### src/rtl/match_unit.sv
// match_unit: pipelined multi-channel masked identity comparator.
// Each channel holds a reference word, a don't-care mask and an enable.
// Keys are compared in stage 1. Stage 2 registers the qualified result,
// updates the sticky hit flags and updates the saturating hit counter.
module match_unit #(
    parameter int WIDTH    = 6,
    parameter int CHANNELS = 4,
    parameter int CNT_W    = 8,
    parameter int IDX_W    = (CHANNELS > 1) ? $clog2(CHANNELS) : 1
) (
    input  logic                i_clk,
    input  logic                i_reset,
    input  logic                i_ld,
    input  logic [IDX_W-1:0]    i_ld_ch,
    input  logic [WIDTH-1:0]    i_ld_val,
    input  logic [WIDTH-1:0]    i_ld_mask,
    input  logic                i_ld_en,
    input  logic                i_key_valid,
    input  logic [WIDTH-1:0]    i_key,
    input  logic                i_sticky_clr,
    input  logic                i_cnt_clr,
    output logic                o_match_valid,
    output logic [CHANNELS-1:0] o_match_vec,
    output logic                o_match_any,
    output logic [IDX_W-1:0]    o_match_idx,
    output logic [CHANNELS-1:0] o_sticky,
    output logic [CNT_W-1:0]    o_hit_count,
    output logic                o_cnt_sat
);

    logic [WIDTH-1:0]    r_val  [CHANNELS];
    logic [WIDTH-1:0]    r_mask [CHANNELS];
    logic [CHANNELS-1:0] r_en;

    logic                r_s1_valid;
    logic [CHANNELS-1:0] r_s1_hit;

    logic                r_match_valid;
    logic [CHANNELS-1:0] r_match_vec;
    logic                r_match_any;
    logic [IDX_W-1:0]    r_match_idx;
    logic [CHANNELS-1:0] r_sticky;
    logic [CNT_W-1:0]    r_hit_count;

    logic                w_ld_legal;
    logic [CHANNELS-1:0] w_hit;
    logic [CHANNELS-1:0] w_vec;
    logic                w_any;
    logic [IDX_W-1:0]    w_idx;

    // Channel numbers beyond CHANNELS-1 can exist when CHANNELS is not a power of two.
    assign w_ld_legal = ({1'b0, i_ld_ch} < (IDX_W + 1)'(CHANNELS));

    // Reference registers: one channel's val/mask/en load together.
    always_ff @(posedge i_clk) begin
        if (i_reset) begin
            for (int i = 0; i < CHANNELS; i++) begin
                r_val[i]  <= '0;
                r_mask[i] <= '0;
            end
            r_en <= '0;
        end else if (i_ld && w_ld_legal) begin
            r_val[i_ld_ch]  <= i_ld_val;
            r_mask[i_ld_ch] <= i_ld_mask;
            r_en[i_ld_ch]   <= i_ld_en;
        end
    end

    // Per-channel masked equality against the pre-edge reference registers.
    always_comb begin
        w_hit = '0;
        for (int i = 0; i < CHANNELS; i++) begin
            w_hit[i] = r_en[i] && (&(r_mask[i] | ~(i_key ^ r_val[i])));
        end
    end

    // Stage 1: capture the key qualifier and the raw channel hits.
    always_ff @(posedge i_clk) begin
        if (i_reset) begin
            r_s1_valid <= 1'b0;
            r_s1_hit   <= '0;
        end else begin
            r_s1_valid <= i_key_valid;
            r_s1_hit   <= w_hit;
        end
    end

    // Gate the stage-1 hits with valid and find the lowest matching channel.
    always_comb begin
        w_vec = r_s1_hit & {CHANNELS{r_s1_valid}};
        w_any = |w_vec;
        w_idx = '0;
        for (int i = CHANNELS - 1; i >= 0; i--) begin
            if (w_vec[i]) begin
                w_idx = IDX_W'(i);
            end
        end
    end

    // Stage 2 with sticky flags and hit counter; a clear never drops a coincident hit.
    always_ff @(posedge i_clk) begin
        if (i_reset) begin
            r_match_valid <= 1'b0;
            r_match_vec   <= '0;
            r_match_any   <= 1'b0;
            r_match_idx   <= '0;
            r_sticky      <= '0;
            r_hit_count   <= '0;
        end else begin
            r_match_valid <= r_s1_valid;
            r_match_vec   <= w_vec;
            r_match_any   <= w_any;
            r_match_idx   <= w_idx;
            r_sticky      <= (i_sticky_clr ? '0 : r_sticky) | w_vec;
            if (i_cnt_clr) begin
                r_hit_count <= CNT_W'(w_any);
            end else if (w_any && !(&r_hit_count)) begin
                r_hit_count <= r_hit_count + 1'b1;
            end
        end
    end

    assign o_match_valid = r_match_valid;
    assign o_match_vec   = r_match_vec;
    assign o_match_any   = r_match_any;
    assign o_match_idx   = r_match_idx;
    assign o_sticky      = r_sticky;
    assign o_hit_count   = r_hit_count;
    assign o_cnt_sat     = &r_hit_count;

endmodule

### config.mk
export PLATFORM = asap7
export DESIGN_NAME = match_unit
export DESIGN_NICKNAME = d
export VERILOG_FILES = /design/src/rtl/match_unit.sv
export SDC_FILE = /design/constraint.sdc
export NUM_CORES = 1
export LEC_CHECK = 0
export BUFFER_PORTS_ARGS = -buffer_cell BUFx2_ASAP7_75t_R
export CAP_MARGIN = 25
export CORE_UTILIZATION = 50
export CORNER = TC
export DETAILED_ROUTE_END_ITERATION = 8
export HOLD_SLACK_MARGIN = 12.0
export PLACE_DENSITY = 0.7
export SLEW_MARGIN = 15
export SYNTH_ARGS = -nofsm -noshare
export SYNTH_HDL_FRONTEND = slang
export SYNTH_SLANG_ARGS = --single-unit
### constraint.sdc
# times in ps, capacitances in fF
create_clock -name i_clk -period 340 [get_ports i_clk]
set_input_delay 51 -clock i_clk [delete_from_list [all_inputs] [get_ports i_clk]]
set_output_delay 51 -clock i_clk [all_outputs]
set_load 1 [all_outputs]
==> metrics <==
FF/Latch Area=22.45 um2; synthesized-area fraction occupied by adder cells=0; drt first pass iters=4; Final ANT Viol Nets=0; sequential fraction of the synthesis area=0.4685; DR vias=3103; Initial Util=0.5217; worst hold path class=primary input to flop; I/O pin count=48; Hold Vio Cnt, Final=0; Nets=427; DRT iter0 DRCs=71; simple-gate area share of the yosys netlist=0.1768; Avg Inst Size Synth=0.1393 um2; wirelength, routed=just over 800 um; DRT M2 WL=around 330 um; Final Critical Period=308.5 ps; wire per inst=1.704 um; die area=139.0 um2; maximum VDD drop=2366 uV; worst-skew pair later-pin latency=64 ps; area of the multi-input gates=21.59 um2; M4 WL=between 70 and 80 um; reg2reg path depth=4; CP Max Fanout=10; vias in the first global route=2966; final setup margin=31.50 ps; M3 Wirelength=about 370 um; num rows=35; CP bufs+invs=1; fin util=0.5944; Post-Synthesis Cells=344; largest area contributor in the netlist=DFFHQNx1; max cap viols=0; clock sink count=just under 80; FMAX=3.242 GHz; CTS root buf=BUFx2; hold path cells=2; complex-gate fraction of the synthesized area=0.1935; dpl ws=79.77 ps; core area=about 92 um2; chip width=11.79 um; post-cts sizing count=0; Crit path required time=289 ps; WP depth=3; Slew HR=0.7031; RSZ-0062 raised after global routing=false; GRT Overall Usage=0.07407; status=complete, no violations; synthesis-to-finish area growth=13.93%; Final Power=between 0.0004 and 0.0005 W; Reg2Reg Setup Slack=90 ps; placed cells=444; highest routed layer=M5; synthesis-stage register bit count=77; PwrDens=8736 nW/um2; clock tree buffer depth=2; largest family of logic cells by synthesized area=compound AO/OA/AOI/OAI gates; Crit-path slowest cell=DFFHQNx1; TritonCTS buffer count=9; arrival time worst endpoint=258 ps; Ys Warns=1; crit start category=flop; Netlist Area Pre-Place=47.92 um2; Antenna Diode Count=0; first-pass GRT wire length=1.330 mm; syn nets=~370; Final Max Slew Viols=0; XOR/XNOR share of the synthesized area=0.08032; Post-DP HPWL=586.2 um; # port buffers=between 40 and 50; top cells by area, synth=DFFHQNx1 47%, XNOR2x2 8.0%, OAI21x1 6.8%; cell family with most CP delay=simple AND/OR/NAND/NOR gates; Worst-path clk slew=36 ps; critical-path cell list=OR4x1, NOR2x2, BUFx2; Setup Crit Path Kind=flop to primary output; layout cell share with drive strength beyond 1=0.3275; Worst Skew=5.579 ps; synth unique cells=26; final std cells w/o fill=473; actual slew at the worst max-slew pin=95.00 ps; Congestion Overflow GR=0; crit path capture type=primary output; pin count of the biggest net entering global routing=38; fill count=between 400 and 500; Setup violations, final=0; Worst path max stage delay=between 70 and 80 ps; Lkg Pwr=around 46 nW; CTS tree=done; setup TNS=0 ps; placer congestion estimate=0.5344; fin crit share=0.9073; DRC viols=0; CTS H-tree lvls=3; die height=11.79 um; proportion of netlist area held by the largest area contributor=0.4685; Vias/cell=between 6 and 7
[layout by cell type (no fill, tap or decap), types with 3 or more instances in the layout]
cell type / count
NOR2x1: 10
BUFx2: 72
AND3x1: 8
OR2x2: 3
AND2x2: 9
OA211x2: 5
OA21x2: 4
OAI22x1: 4
OR5x1: 6
OAI21x1: 28
XNOR2x2: 24
BUFx3: 3
AO22x1: 4
NAND2x1: 17
DFFHQNx1: 77
AO222x2: 4
INVx1: 54
AO32x1: 24
OR3x1: 28
OR4x1: 5
[stage by stage]
step | hold WS [ps] | instance area [um2]
2_1_floorplan | 51.27 | 47.92
3_3_place_gp | 53.06 | 52.14
3_5_place_dp | 52.88 | 52.14
4_1_cts | 15.49 | 54.53
5_1_grt | 13.04 | 54.60
6_report | 18.83 | 54.60
[state kept, by name, indices dropped and copies added (netlist names)]
signal	cells
o_hit_count	8
o_match_idx	2
r_s1_hit	4
o_match_valid	1
r_en	4
o_match_any	1
r_val	24
r_mask	24
r_s1_valid	1
o_sticky	4
o_match_vec	4
[synth_stat cells]
cell      instances
DFFHQNx1         77
AO32x1           24
AO22x1            4
OR3x1            28
AOI21x1           2
OR5x1             6
AO21x1            2
OA21x2            4
BUFx3             4
NOR2x2            1
OAI21x1          28
OR2x2             3
OA211x2           5
INVx1            54
AND2x2            9
NOR2x1           10
AND2x4            1
AO222x2           4
AND3x1            8
AND4x1            2
OAI22x1           4
XNOR2x2          24
OR4x1             5
AND3x2            2
NAND2x1          17
BUFx2            16
[metal layers]
layer / track usage / vias to the layer above
M1: - / 1291
M2: 0.1654 / 1633
M3: 0.1432 / 145
M4: 0.02820 / 34
M5: 0.02677 / 0
M6: 0 / 0
M7: 0 / -
[cell type report]
type | count | share of cell area
flip-flops and latches | 77 | 0.4112
multi-input cells | 193 | 0.3955
repair buffers | 65 | 0.08758
inverters | 54 | 0.04326
well taps | 70 | 0.03738
clock buffers | 14 | 0.02510
[repair_timing]
item,in CTS,in global routing
hold endpoints to repair,26,1
setup buffers,0,0
hold buffers,14,1
[path summary, 6_finish.rpt]
kind                       start              to
setup / recovery  o_hit_count[0]       o_cnt_sat
hold reg to reg      o_sticky[1]     o_sticky[1]
hold / removal           i_ld_en         r_en[0]
setup reg to reg  o_hit_count[0]  o_hit_count[6]
[cells by family (layout without fill, tap and decap cells)]
logic type / after synthesis / in the layout
buffers and inverters: 74 / 133
XOR/XNOR: 24 / 24
AND/OR/NAND/NOR: 92 / 92
AO/OA/AOI/OAI: 77 / 77
flip-flops: 77 / 77
[where the power goes]
part / internal (W) / switching (W)
clock network: 0.0000645 / 0.0000855
registers: 0.000273 / 0.00000374
logic: 0.0000245 / 0.0000253
No activity file was read; power rests on OpenSTA's default activity.
